===== src/rtl/ecg_argmax_classifier.sv =====
// Argmax stage after the layer-2 nodes: captures all activations, scans them one per
// cycle, and reports winning class, its value, margin to runner-up and a tie flag.
module ecg_argmax_classifier #(
    parameter int NUM_IN = 8,
    parameter int DW     = 8,
    parameter int IDX_W  = 4
) (
    input  logic                 clk,
    input  logic                 reset,
    input  logic                 in_valid,
    output logic                 in_ready,
    input  logic [NUM_IN*DW-1:0] act_bus,
    output logic                 out_valid,
    input  logic                 out_ready,
    output logic [IDX_W-1:0]     class_idx,
    output logic [DW-1:0]        max_val,
    output logic [DW-1:0]        margin,
    output logic                 tie_flag
);

    typedef enum logic [1:0] {IDLE, SCAN, DONE} state_t;

    localparam logic [IDX_W-1:0] LAST = IDX_W'(NUM_IN - 1);

    state_t state;
    state_t state_nxt;

    logic [NUM_IN*DW-1:0] cap;
    logic [IDX_W-1:0]     cnt;
    logic [DW-1:0]        elem;
    logic [DW-1:0]        max_r;
    logic [DW-1:0]        sec_r;
    logic [IDX_W-1:0]     idx_r;
    logic                 tie_r;
    logic [DW-1:0]        max_nxt;
    logic [DW-1:0]        sec_nxt;
    logic [IDX_W-1:0]     idx_nxt;
    logic                 tie_nxt;
    logic                 accept;
    logic                 last;

    assign accept = in_valid && in_ready;
    assign last   = (cnt == LAST);
    assign elem   = cap[int'(cnt)*DW +: DW];

    always_ff @(posedge clk) begin
        if (reset) state <= IDLE;
        else       state <= state_nxt;
    end

    always_comb begin
        state_nxt = state;
        unique case (state)
            IDLE: if (accept)    state_nxt = SCAN;
            SCAN: if (last)      state_nxt = DONE;
            DONE: if (out_ready) state_nxt = IDLE;
            default:             state_nxt = IDLE;
        endcase
    end

    always_comb begin
        in_ready  = (state == IDLE) && !reset;
        out_valid = (state == DONE);
    end

    // Running max/second update; an equal value keeps the earlier index.
    always_comb begin
        max_nxt = max_r;
        sec_nxt = sec_r;
        idx_nxt = idx_r;
        tie_nxt = tie_r;
        if (cnt == '0) begin
            max_nxt = elem;
            sec_nxt = '0;
            idx_nxt = '0;
            tie_nxt = 1'b0;
        end else if (elem > max_r) begin
            sec_nxt = max_r;
            max_nxt = elem;
            idx_nxt = cnt;
            tie_nxt = 1'b0;
        end else if (elem == max_r) begin
            sec_nxt = max_r;
            tie_nxt = 1'b1;
        end else if (elem > sec_r) begin
            sec_nxt = elem;
        end
    end

    always_ff @(posedge clk) begin
        if (reset) begin
            cap       <= '0;
            cnt       <= '0;
            max_r     <= '0;
            sec_r     <= '0;
            idx_r     <= '0;
            tie_r     <= 1'b0;
            class_idx <= '0;
            max_val   <= '0;
            margin    <= '0;
            tie_flag  <= 1'b0;
        end else begin
            if (accept) begin
                cap <= act_bus;
                cnt <= '0;
            end
            if (state == SCAN) begin
                max_r <= max_nxt;
                sec_r <= sec_nxt;
                idx_r <= idx_nxt;
                tie_r <= tie_nxt;
                if (last) begin
                    class_idx <= idx_nxt;
                    max_val   <= max_nxt;
                    margin    <= max_nxt - sec_nxt;
                    tie_flag  <= tie_nxt;
                end else begin
                    cnt <= cnt + 1'b1;
                end
            end
        end
    end

endmodule


===== config.mk =====
export PLATFORM = asap7
export DESIGN_NAME = ecg_argmax_classifier
export DESIGN_NICKNAME = d
export VERILOG_FILES = /design/src/rtl/ecg_argmax_classifier.sv
export SDC_FILE = /design/constraint.sdc
export NUM_CORES = 1
export LEC_CHECK = 0
export BUFFER_PORTS_ARGS = -buffer_cell BUFx2_ASAP7_75t_R
export CAP_MARGIN = 15
export CELL_PAD_IN_SITES_DETAIL_PLACEMENT = 2
export CELL_PAD_IN_SITES_GLOBAL_PLACEMENT = 2
export CORE_MARGIN = 2
export CORE_UTILIZATION = 42
export CORNER = TC
export CTS_CLUSTER_DIAMETER = 10
export DETAILED_ROUTE_END_ITERATION = 12
export GPL_ROUTABILITY_DRIVEN = 0
export GPL_TIMING_DRIVEN = 0
export PLACE_DENSITY_LB_ADDON = 0.3
export SYNTH_ARGS = -nofsm -noshare
export SYNTH_HDL_FRONTEND = slang
export SYNTH_SLANG_ARGS = --single-unit

===== constraint.sdc =====
# times in ps, capacitances in fF
create_clock -name clk -period 1040 [get_ports clk]
set_input_delay 104 -clock clk [delete_from_list [all_inputs] [get_ports clk]]
set_output_delay 104 -clock clk [all_outputs]
set_load 1 [all_outputs]

==> run summary, run 1 <==
The run finished with clean final reports. The synthesized flop and latch total works out to 112. TritonCTS built the clock tree. The tools report the number of library cell types mapped by synthesis as 43.

For the final database, setup skew stands at 7.03 ps. The final routed DRC violation total is 0. The data arrival time of the critical path was 764 ps. After synthesis, flip-flops and latches occupy 34.5% of the total area.

The kind of start point of the critical path is a flip-flop. After legalization and detailed placement, the total HPWL measured 2050 microns. The clock transition time at the flip-flop clock pins of the worst setup and hold paths was 39 ps. In this run the horizontal extent of the chip is 19.0 microns.

Remaining global-route overflow: 0. The layout has 1488 filler cells. The tightest min-delay check is of the in2reg type. The classification of the worst setup path is reg2reg. The post-cts resize count was 0; the clock period minus final worst setup slack was 691 ps. The cell area that synthesis handed to floorplanning was 94.7 sq um. In this run the tightest slew margin relative to its limit is 74.7%. Based on the critical path, the design can be clocked at up to 1.45 GHz. For the via count of the first global-routing pass, the log shows 7014. Total count of hold-check failures in the final report: 0. Across the run, the number of max-cap violations was 0. The count of synthesis-stage warnings from yosys came out at 1. VDD sags by at most 0.900 mV. The worst hold slack came out at 46.4 ps. The die footprint is 362 sq um, and the die boundary height is 19.0 microns.

Number of clock sinks: 112. The quantity of I/O buffers inserted on ports was 89; the clock tree buffer depth was 2. In this run the count of I/O pins placed on the die edge is 91. The number of cells on the worst reg-to-reg path was 19; the maximum cell stage delay along the critical path was 65 ps. In the synthesized netlist the dominant register cell turns out to be DFFHQNx1.

The final layout contains 895 nets. The root buffer cell is BUFx4. The endpoint identified for the worst register-to-register timing path is margin[6]$_SDFFE_PP0P_.

Level count of the clock H-tree: 3. The routed wirelength normalized by instance count works out to 2.70 microns. The cell count after synthesis came out at 726. The mean instance size in the synthesized netlist was 0.130 sq um; the count of buffers added by post-CTS timing repair for setup was 0. The tools report the destination of the worst hold path as cap[37]$_SDFFE_PP0P_. Setup repair after global routing left no endpoint under its margin. Summed over all cells, the static leakage comes to 96.6 nW.

The first global-routing pass estimated 3910 microns of wire. The logs give 941 for the count of placed standard cells in the final layout, fillers left out and 47.9% for the post-layout utilization of the core. The remaining antenna violation count after routing came out at 0.

The most frequent cell on the critical path was OA211x2. For the overall routing resource usage, the log shows 8.41%. The total area inside the core boundary comes to 222 sq um.

The part of the cycle the worst path needs was 66.4%. The worst register-to-register path begins at cnt[0]$_SDFF_PP0_. The worst min-delay path startpoint was act_bus[37]. The cell type group with the largest total delay on the critical path is compound AO/OA/AOI/OAI gates.

The logs give 42.6% for the initial cell density of the core and 174 for the iteration-0 DRC count of the detailed router. Traced cell by cell, the critical path runs through BUFx2 > NOR2x1 > OA211x2 > AO21x1 > OA21x2 > XNOR2x2 > AND4x1 > AOI21x1 > BUFx6f > OA21x2 > AOI221x1 > AND2x2 > FAx1 > OA31x2 > OA22x2 > AO221x1 > OA211x2 > XNOR2x1 > OA211x2. Dividing total power by cell area gives a power density of 3330 nW/um^2.

The total of hold buffers inserted after clock tree synthesis was 0. From synthesis to final layout, the design area changed by 12.4%. The proportion of register bits with asynchronous set or reset after synthesis was 0%.

Counting instances, the worst hold path has a depth of 2. The pin count of the biggest net entering global routing came out at 23. In the routed layout, each cell is associated on average with a via count of 7.44.

For the total power draw, the log shows 355 uW. For the worst-skew pair, the clock arrives at the later sink with an insertion delay of 73 ps. The worst setup path is captured at a flip-flop.

The critical path contains buffers and inverters numbering 2 combined. The number of buffers added by the clock tree synthesis step is 9, and the count of standard-cell rows is 55. The number of antenna diodes is 0, and the maximum fanout along the worst path is 10. The slowest stage of the critical path belongs to the cell DFFHQNx1. The share of post-route cells with drive strength above 1 was 46.6%; the overall via count from detail_route was 7003.

The tools report the max-slew violation total from the final report as 0. The slew at the pin closest to its max-slew limit is 80.9 ps. Counting tap cells, the placed design contains a total of 925 instances. Setup violations remaining at the end of the flow were counted as 0. The first TritonRoute pass finished after 4 iterations. For the register-to-register setup slack, the log shows 349 ps.

At the worst endpoint, the required time is 1113 ps. The tools report the setup total negative slack as 0 ps. Wires add up to 2540 microns. The number of nets handed over by synthesis was 795.
how the worst max path moves through the flow:
stage	cells after the start	slack [ps]	to	start
2_1_floorplan	20	413	margin[6]$_SDFFE_PP0P_	cnt[1]$_SDFF_PP0_
3_3_place_gp	19	360	margin[6]$_SDFFE_PP0P_	cnt[0]$_SDFF_PP0_
3_5_place_dp	19	356	margin[6]$_SDFFE_PP0P_	cnt[0]$_SDFF_PP0_
4_1_cts	19	351	margin[6]$_SDFFE_PP0P_	cnt[0]$_SDFF_PP0_
5_1_grt	20	329	margin[6]$_SDFFE_PP0P_	cnt[0]$_SDFF_PP0_
6_report	19	349	margin[6]$_SDFFE_PP0P_	cnt[0]$_SDFF_PP0_
cells in the mapped netlist (7+ instances only):
| master | instances | area (sq um) |
|---|---|---|
| INVx1 | 77 | 3.37 |
| AND3x1 | 7 | 0.612 |
| DFFHQNx1 | 112 | 32.7 |
| AO221x1 | 7 | 1.02 |
| OR3x1 | 10 | 0.875 |
| OAI21x1 | 76 | 8.86 |
| OR2x2 | 17 | 1.49 |
| OA211x2 | 68 | 7.93 |
| NAND2x1 | 50 | 4.37 |
| BUFx2 | 41 | 2.99 |
| AND2x2 | 18 | 1.57 |
| XNOR2x2 | 17 | 2.73 |
| AOI211x1 | 8 | 1.40 |
| AOI21x1 | 12 | 1.40 |
| OA21x2 | 86 | 8.78 |
| NOR2x1 | 9 | 0.787 |
| AO21x1 | 50 | 4.37 |
report_power, final:
group / internal, mW / total [mW] / switching, mW
combinational: 0.0638 / 0.129 / 0.0653
clock: 0.0220 / 0.0750 / 0.0530
sequential: 0.140 / 0.151 / 0.0106
total: 0.226 / 0.355 / 0.129
cell type report:
| type | instances | area (sq um) | share of cell area [%] |
|---|---|---|---|
| multi-input cells | 482 | 53.8 | 50.5 |
| repair buffers | 89 | 6.49 | 6.09 |
| clock buffers | 9 | 0.919 | 0.863 |
| inverters | 78 | 3.44 | 3.23 |
| well taps | 110 | 3.21 | 3.01 |
| plain buffers | 54 | 4.86 | 4.56 |
| clock inverters | 7 | 1.14 | 1.07 |
| flip-flops and latches | 112 | 32.7 | 30.7 |
layer usage:
metal / GRT usage (%) / share of wire [%] / wire length, microns / vias to the layer above
M5: 2.21 / 3.6 / 92 / 0
M4: 2.67 / 6.2 / 157 / 62
M6: 0 / 0 / 0 / 0
M3: 18.4 / 52 / 1320 / 284
M7: 0 / 0 / 0 / -
M1: - / - / - / 2733
M2: 17.2 / 38 / 969 / 3924
cells by family after synthesis:
| family | Yosys count | share of synthesized area, % |
|---|---|---|
| adder cells (fa/ha/maj) | 4 | 0.631 |
| XOR/XNOR | 26 | 4.48 |
| AND/OR/NAND/NOR | 121 | 11.7 |
| flip-flops | 112 | 34.5 |
| AO/OA/AOI/OAI | 331 | 40.0 |
| buffers and inverters | 132 | 8.76 |
flip-flops by register name (all words and copies together), names as in the netlist:
signal     cells
class_idx      4
tie_flag       1
max_r          8
cap           64
idx_r          4
max_val        8
state          2
cnt            4
tie_r          1
margin         8
sec_r          8
stage by stage:
stage	setup slack (ps)	cell area, sq um
finish	349	106
global route	329	106
CTS	351	106
detailed placement	356	104
global placement	360	104
floorplan	413	94.7
layout by cell type, fill, tap and decap left out, types with 3 or more instances in the layout:
cell | synthesis | layout
MAJx2 | 3 | 3
XNOR2x2 | 17 | 17
AOI211x1 | 8 | 8
AND3x1 | 7 | 7
NOR2x1 | 9 | 9
DFFHQNx1 | 112 | 112
AND2x2 | 18 | 18
OAI21x1 | 76 | 76
BUFx6f | 3 | 3
AO32x1 | 6 | 6
NAND2x1 | 50 | 50
BUFx4 | 0 | 9
AO31x2 | 3 | 3
OR2x2 | 17 | 17
XNOR2x1 | 4 | 4
OA211x2 | 68 | 68
BUFx2 | 41 | 130
OR3x1 | 10 | 10
BUFx3 | 6 | 6
AO221x1 | 7 | 7
INVx8 | 0 | 3
INVx1 | 77 | 77
XOR2x2 | 4 | 4
BUFx12f | 3 | 3
AND4x1 | 4 | 4
AO21x1 | 50 | 50
AOI21x1 | 12 | 12
OA31x2 | 4 | 4
OA21x2 | 86 | 86
worst register-to-register path: cells and delay by family, from the launching register on:
family | cells | stage delay, ps
simple gates | 3 | 109
compound gates | 11 | 372
buf+inv | 2 | 68
xor+xnor | 2 | 54
fa+ha+maj | 1 | 25
flops | 1 | 65
Power figures use the tool's default switching activity.
==> inputs of run 2 (changes only) <==
Settings changed: CORE_UTILIZATION 42 to 35.
Clock period 1040 ps to 570 ps, I/O delays scaled along.
==> run 2 against run 1 <==
The flow now finishes with violations (setup timing). Design area up 7.5%. Sequential share of layout area down 2.1 points. First-iteration DRC count up 5.2%. Largest cell class unchanged. Highest routed layer is now M7.
==> run summary, run 2 (synthesis results as in run 1) <==
91 I/O pins were placed. In this run the static leakage power is 107 nW. Buffers placed on the I/O ports in this run total 89. The core region is 265 sq um. The level count of the clock H-tree was 3; the area added between synthesis and finish was 20.8%.

By instance count, the cell type seen most on the critical path is OA211x2. Sequential cells burn 40.5% of the power. At the pin with the least slew margin, the transition time is 78.3 ps. On the worst path, the slowest cell contributes a delay of 58 ps. The tools report the number of clock sinks as 112.

Of all nets on the critical path, the largest fanout is 10. Entering global routing, the biggest net connects 21 pins. The signal on the critical path passes through BUFx12 > BUFx4f > BUFx12f > OA211x2 > OA21x2 > OA33x2 > OR3x1 > AO221x1 > AOI211x1 > OA21x2 > AOI221x1 > AND2x2 > FAx1 > OA31x2 > OA22x2 > AO221x1 > OA211x2 > XNOR2x1 > OA211x2. Kind of start point of the critical path: a flip-flop. In this run, CTS created clock tree buffers numbering 9. In the layout the commonest cells are BUFx2 (177), DFFHQNx1 (112), OA21x2 (86).

Data on the critical path is required at its endpoint by 631 ps. For the overall via count from detail_route, the log shows 7514. In this run, the clock network consumes 20.0% of the power.

The number of cells on the worst reg-to-reg path was 19; the die boundary height was 20.5 microns. The repair_antennas step left the layout with diodes totalling 0. The tools report the final setup violation count as 6. For this run, the total global-route usage over all layers was measured as 7.68%. The post-layout utilization of the core was 43.2%. The die footprint was 418 sq um. The filler cell count in the final layout was 1656. Combinational cells account for 39.5% of the total power. The final layout contains routed wiring with a total length of 2780 microns.

The data arrival time of the critical path is 693 ps, and the part of the cycle the worst path needs is 111%. The floorplan die width came out at 20.5 microns. The final reports fail on setup timing. Count of standard-cell rows: 60.

Clock-pin slew was measured on the worst setup and hold paths at 34 ps. Slowest library cell on the worst path: DFFHQNx1. The tightest hold path in the finished design has a slack of 4.80 ps. The total count of hold-check failures in the final report was 0; the post-detailed-placement cell area was 105 sq um. Classification of the worst setup path: reg2reg. The internal power summed over all cells is 442 uW. Clock tree buffer depth: 2.

The worst setup path is captured at a flip-flop. The via count of the first global-routing pass is 7289. In this run the power spent charging and discharging nets is 238 uW. The post-route netlist has 52.2% of its cells at a drive strength greater than 1.

Cell type group with the largest total delay on the critical path: compound AO/OA/AOI/OAI gates. Counting instances, the worst hold path has a depth of 2. The logs give 1.58 GHz for the maximum frequency from static timing analysis and 0 for the remaining antenna violation count after routing.

Most flop-heavy register: cap. The first detailed-routing pass ran for 3 iterations. Setup repair after global routing could not meet its margin everywhere. In this run the clock root is driven by a BUFx4. The final routed DRC violation total is 0.

The worst max-slew margin expressed relative to the limit is 75.5%. The power density normalized to cell area came out at 5940 nW/um^2. The first routing iteration left 183 violations.

Global routing finished with a remaining overflow of 0. Summed over all nets, the half-perimeter wirelength after detailed placement is 2100 microns. The flip-flop count of the largest register, all copies and words added came out at 64.

The smallest setup slack after layout was -61.7 ps; the global-route wire length before repair was 4070 microns. The flow ran to the end, but the final reports show violations. For the final database, setup skew stands at 6.85 ps. The worst-skew pair later-pin latency is 72 ps, and the count of cell instances traversed by the critical path is 19. Leaving out fill and tap cells, the most frequent cell in the layout is BUFx2. The number of nets in the final layout is 976, and the initial cell density of the core is 35.7%. Setup total negative slack on the finished layout was measured at -226 ps. The worst slack after detailed placement was -121 ps.

In this run switching power makes up 35.0% of total power. With fillers left out, the area of the finished cells amounts to 114 sq um. VDD sags by at most 2.08 mV. The path type of the worst min-delay path is in2reg. The worst path in the final design needs a cycle of 632 ps, including I/O delays and setup.

The number of buffers and inverters on the critical path is 3. After detailed routing, the number of vias per cell comes to 7.28. The max-slew violation total from the final report was 0. The routed wirelength normalized by instance count came out at 2.69 microns.

TritonCTS built the clock tree. The tools report the count of maximum capacitance violations as 0.
## run 2: cell count changes in the layout (fill, tap and decap cells not counted), sizes merged
cell     change
CKINVDC      +1
INV          -3
NAND2        +1
BUF         +82
## run 2: metrics by stage
stage / instances / total power [mW]
final: 1032 / 0.679
after global routing: 1032 / 0.701
after CTS: 990 / 0.673
after detailed placement: 935 / 0.521
after global placement: 935 / 0.516
after floorplan: 726 / 0.481
## run 2: routing by layer
metal	routed length, microns	track usage, %	vias up
M1	-	-	2898
M2	1050	16.0	4276
M3	1480	17.1	271
M4	153	1.86	65
M5	92	1.83	2
M6	0	0	2
M7	4	0.109	-
## run 2: worst paths after layout
| path | end | startpoint | slack, ps |
|---|---|---|---|
| min | cap[28]$_SDFFE_PP0P_ | act_bus[28] | 5 |
| min reg2reg | idx_r[1]$_SDFFE_PP0P_ | idx_r[1]$_SDFFE_PP0P_ | 59 |
| max reg2reg | margin[6]$_SDFFE_PP0P_ | cnt[1]$_SDFF_PP0_ | -62 |
| max | margin[6]$_SDFFE_PP0P_ | cnt[1]$_SDFF_PP0_ | -62 |
## run 2: power by group through the flow
stage,clock (mW),combinational [mW],sequential (mW)
floorplan,0,0.199,0.281
global placement,0,0.231,0.285
detailed placement,0,0.235,0.286
CTS,0.138,0.259,0.276
global route,0.145,0.280,0.277
finish,0.136,0.268,0.275
## run 2: what timing repair did
item,4_1_cts,5_1_grt
endpoints found under the setup margin,19,18
endpoints found under the hold margin,14,35
setup buffers,26,5
gates resized for setup,21,2
pin swaps,13,5
hold buffers,14,35
cloned,1,2
## run 2: final cells by class
cell class	instances	area, sq um	area share (%)
well taps	120	3.50	3.06
plain buffers	52	5.15	4.50
clock buffers	11	1.20	1.04
inverters	78	3.46	3.02
repair buffers	171	13.1	11.4
flip-flops and latches	112	32.7	28.5
multi-input cells	483	54.3	47.5
clock inverters	5	1.09	0.956
## run 2: worst reg2reg max path, stage by stage, from the launching register on
cell,delay (ps)
DFFHQNx1,58
BUFx12,33
BUFx4f,29
BUFx12f,23
OA211x2,34
OA21x2,31
OA33x2,45
OR3x1,30
AO221x1,37
AOI211x1,29
OA21x2,32
AOI221x1,21
AND2x2,33
FAx1,27
OA31x2,36
OA22x2,23
AO221x1,25
OA211x2,29
XNOR2x1,22
OA211x2,26
==> inputs of run 3 (changes only) <==
Settings changed: HOLD_SLACK_MARGIN set to 15.0.
==> run 3 against run 2 <==
Sequential share of layout area fell by 0.92 points. Register-to-register slack barely moved. Highest routed layer unchanged. Clock power barely moved. Critical path type unchanged. Worst hold slack improved by 14 ps. Critical endpoint unchanged. Clock skew rose by 0.31 ps. Utilization rose by 1.4 points. Count of clock-buffer cells in the layout did not move. Final cell count rose by 4.3%. Flip-flop and latch count did not move. Total power rose by 1.8%. Sequential power barely moved. The flow still finishes with violations (setup timing). First-iteration DRC count rose by 0.55%.
==> run summary, run 3 (synthesis results as in run 1) <==
The filler cells instantiated in the layout total 1698. The slew at the pin closest to its max-slew limit is 78.8 ps. The area added between synthesis and finish was 24.8%; the switching power of the nets was 242 uW.

In this run the horizontal extent of the chip is 20.5 microns. The root buffer cell is BUFx4. The maximum fanout along the worst path was 7. The clock tree buffer depth is 2.

I/O pin total: 91. The flip-flop count of the largest register, all copies and words added is 64. The flow ran to the end, but the final reports show violations. Clock tree synthesis found a total of 112 sinks. Setup repair after global routing could not meet its margin everywhere. In this run, CTS created clock tree buffers numbering 9. The most common cell after layout, fill and taps aside is BUFx2.

Kind of start point of the critical path: a flip-flop. The tools report the final setup violation count as 6. During placement, the flow inserted port buffers numbering 89. The run gives 1020 as the number of nets in the final layout. The tool flagged a number of max-cap violations equal to 0.

Timing analysis after detailed placement gives a worst setup slack of -121 ps. Of the total power, combinational logic draws 40.4%. The share of total power dissipated in the clock network is 19.8%. The tools report the worst min-delay path startpoint as act_bus[0]. The internal portion of the total power is 450 uW.

Measured against its own limit, the worst slew margin works out to 75.4%. For the global-route wire length before repair, the log shows 4270 microns. For this run, the top clock speed supported by timing is 1.58 GHz. The launch instance of the worst register-to-register path is cnt[0]$_SDFF_PP0_. The run gives 7613 as the via count of the first global-routing pass. The later pin in the worst-skew pair is clocked with a latency of 73 ps.

The number of cells on the worst reg-to-reg path was 20; the wire length reported by the detailed router was 2890 microns. After detailed routing, the number of remaining DRC violations is 0. For the total count of hold-check failures in the final report, the log shows 0. Of the total power, the share spent switching nets is 35.0%. For the data arrival time of the critical path, the log shows 704 ps. In this run the number of H-tree levels came out at 3. The share of post-route cells with drive strength above 1 was 54.6%. The die footprint was 418 sq um. Counting instances, the worst hold path has a depth of 3. The path type of the worst min-delay path is in2reg. After clock tree synthesis, the clock-pin slew on the worst setup and hold paths is 40 ps. STA classifies the critical path endpoint as a flip-flop. The classification of the worst setup path is reg2reg. The routed wirelength normalized by instance count was 2.69 microns; the post-detailed-placement cell area was 105 sq um. The total overflow left after global routing is 0. IR analysis of the VDD net gives a maximum drop of 2.09 mV.

The tools report the pin count of the biggest net entering global routing as 21. The final reports fail on setup timing. Most flop-heavy register: cap.

From bottom edge to top edge, the die measures 20.5 microns. The logs give 111 nW for the leakage dissipation and 35.7% for the initial cell density of the core. For the count of standard-cell rows, the log shows 60. After the first detailed-routing iteration, the DRC count stood at 184.

The half-perimeter wire length after placement is 2100 microns. Data required time of the critical path: 643 ps. In the layout the commonest cells are BUFx2 (217), DFFHQNx1 (112), OA21x2 (86).

The clock arrives with 7.16 ps of skew. Power density normalized to cell area: 5850 nW/um^2. Summing all non-filler instances in the final layout gives an area of 118 sq um. The number of antenna diodes came out at 0.

The post-detailed-route via-to-cell ratio was 7.12; the detailed-routing iteration count for the pre-antenna-repair pass was 4. The max-slew violation total from the final report is 0. The worst setup path startpoint was cnt[0]$_SDFF_PP0_. Detailed routing inserted a total of 7656 vias.

The clock period minus final worst setup slack was 631 ps; the overall routing resource usage was 8.08%. The remaining antenna violation count after routing was 0. The part of the cycle the worst path needs came out at 111%. The core outline area came out at 265 sq um. TritonCTS built the clock tree. For the smallest setup slack after layout, the log shows -61.2 ps. Sequential cells burn 39.8% of the power.
run 3: cell count changes in the layout (fill, tap and decap cells not counted):
| cell | previous run | this run |
|---|---|---|
| BUFx3 | 31 | 30 |
| BUFx12f | 3 | 4 |
| BUFx6f | 9 | 13 |
| NAND2x2 | 3 | 5 |
| NAND2x1 | 49 | 47 |
| BUFx2 | 177 | 217 |
run 3: repair_timing:
item                       4_1_cts  5_1_grt
resized for setup               21       13
pin swaps                       13       11
hold endpoints to repair        65       24
cloned                           1        2
hold buffers                    65       24
setup endpoints to repair       19       18
setup buffers                   26        9
run 3: power by group through the flow:
stage	Clock (mW)	Combinational, mW	Sequential, mW
6_report	0.137	0.279	0.276
5_1_grt	0.145	0.291	0.277
4_1_cts	0.138	0.265	0.276
3_5_place_dp	0	0.235	0.286
3_3_place_gp	0	0.231	0.285
2_1_floorplan	0	0.199	0.281
run 3: path summary, 6_finish.rpt:
kind | slack [ps] | endpoint
setup / recovery | -61 | margin[6]$_SDFFE_PP0P_
setup reg to reg | -61 | margin[6]$_SDFFE_PP0P_
hold / removal | 19 | cap[0]$_SDFFE_PP0P_
hold reg to reg | 59 | idx_r[2]$_SDFFE_PP0P_
run 3: through the flow:
stage	instances	hold slack (ps)	power (mW)	util, %	TNS (ps)
6_report	1076	18.6	0.692	44.6	-210
5_1_grt	1076	15.3	0.713	44.6	-293
4_1_cts	1041	16.4	0.678	43.3	-147
3_5_place_dp	935	58.2	0.521	39.5	-786
3_3_place_gp	935	57.6	0.516	39.5	-670
2_1_floorplan	726	55.4	0.481	-	-79.1
run 3: critical path: stages (launching register included):
cell and delay, ps:
DFFHQNx1 73, BUFx6f 30, BUFx4f 19, OA211x2 36, OA21x2 26, AO21x1 28
BUFx6f 23, XOR2x2 34, AO32x1 30, AOI21x1 22, BUFx6f 24, OA211x2 32
AOI21x1 17, AND2x2 27, FAx1 21, OA31x2 37, OA22x2 28, AO221x1 29
OA211x2 38, XNOR2x1 22, OA211x2 31
run 3: final cells by class:
type	count	area, sq um	share of cell area, %
Buffer	52	5.32	4.50
Clock buffer	11	1.20	1.01
Clock inverter	5	1.09	0.925
Inverter	78	3.46	2.92
Multi-Input combinational cell	483	54.4	46.0
Sequential cell	112	32.7	27.6
Tap cell	120	3.50	2.96
Timing Repair Buffer	215	16.6	14.0
run 3: per-layer routing:
metal | vias up | GRT usage [%] | wire, microns
M6 | 2 | 0 | 0
M7 | - | 0.109 | 4
M5 | 2 | 1.99 | 96
M2 | 4313 | 16.1 | 1050
M4 | 69 | 2.12 | 182
M1 | 2985 | - | -
M3 | 285 | 18.4 | 1560
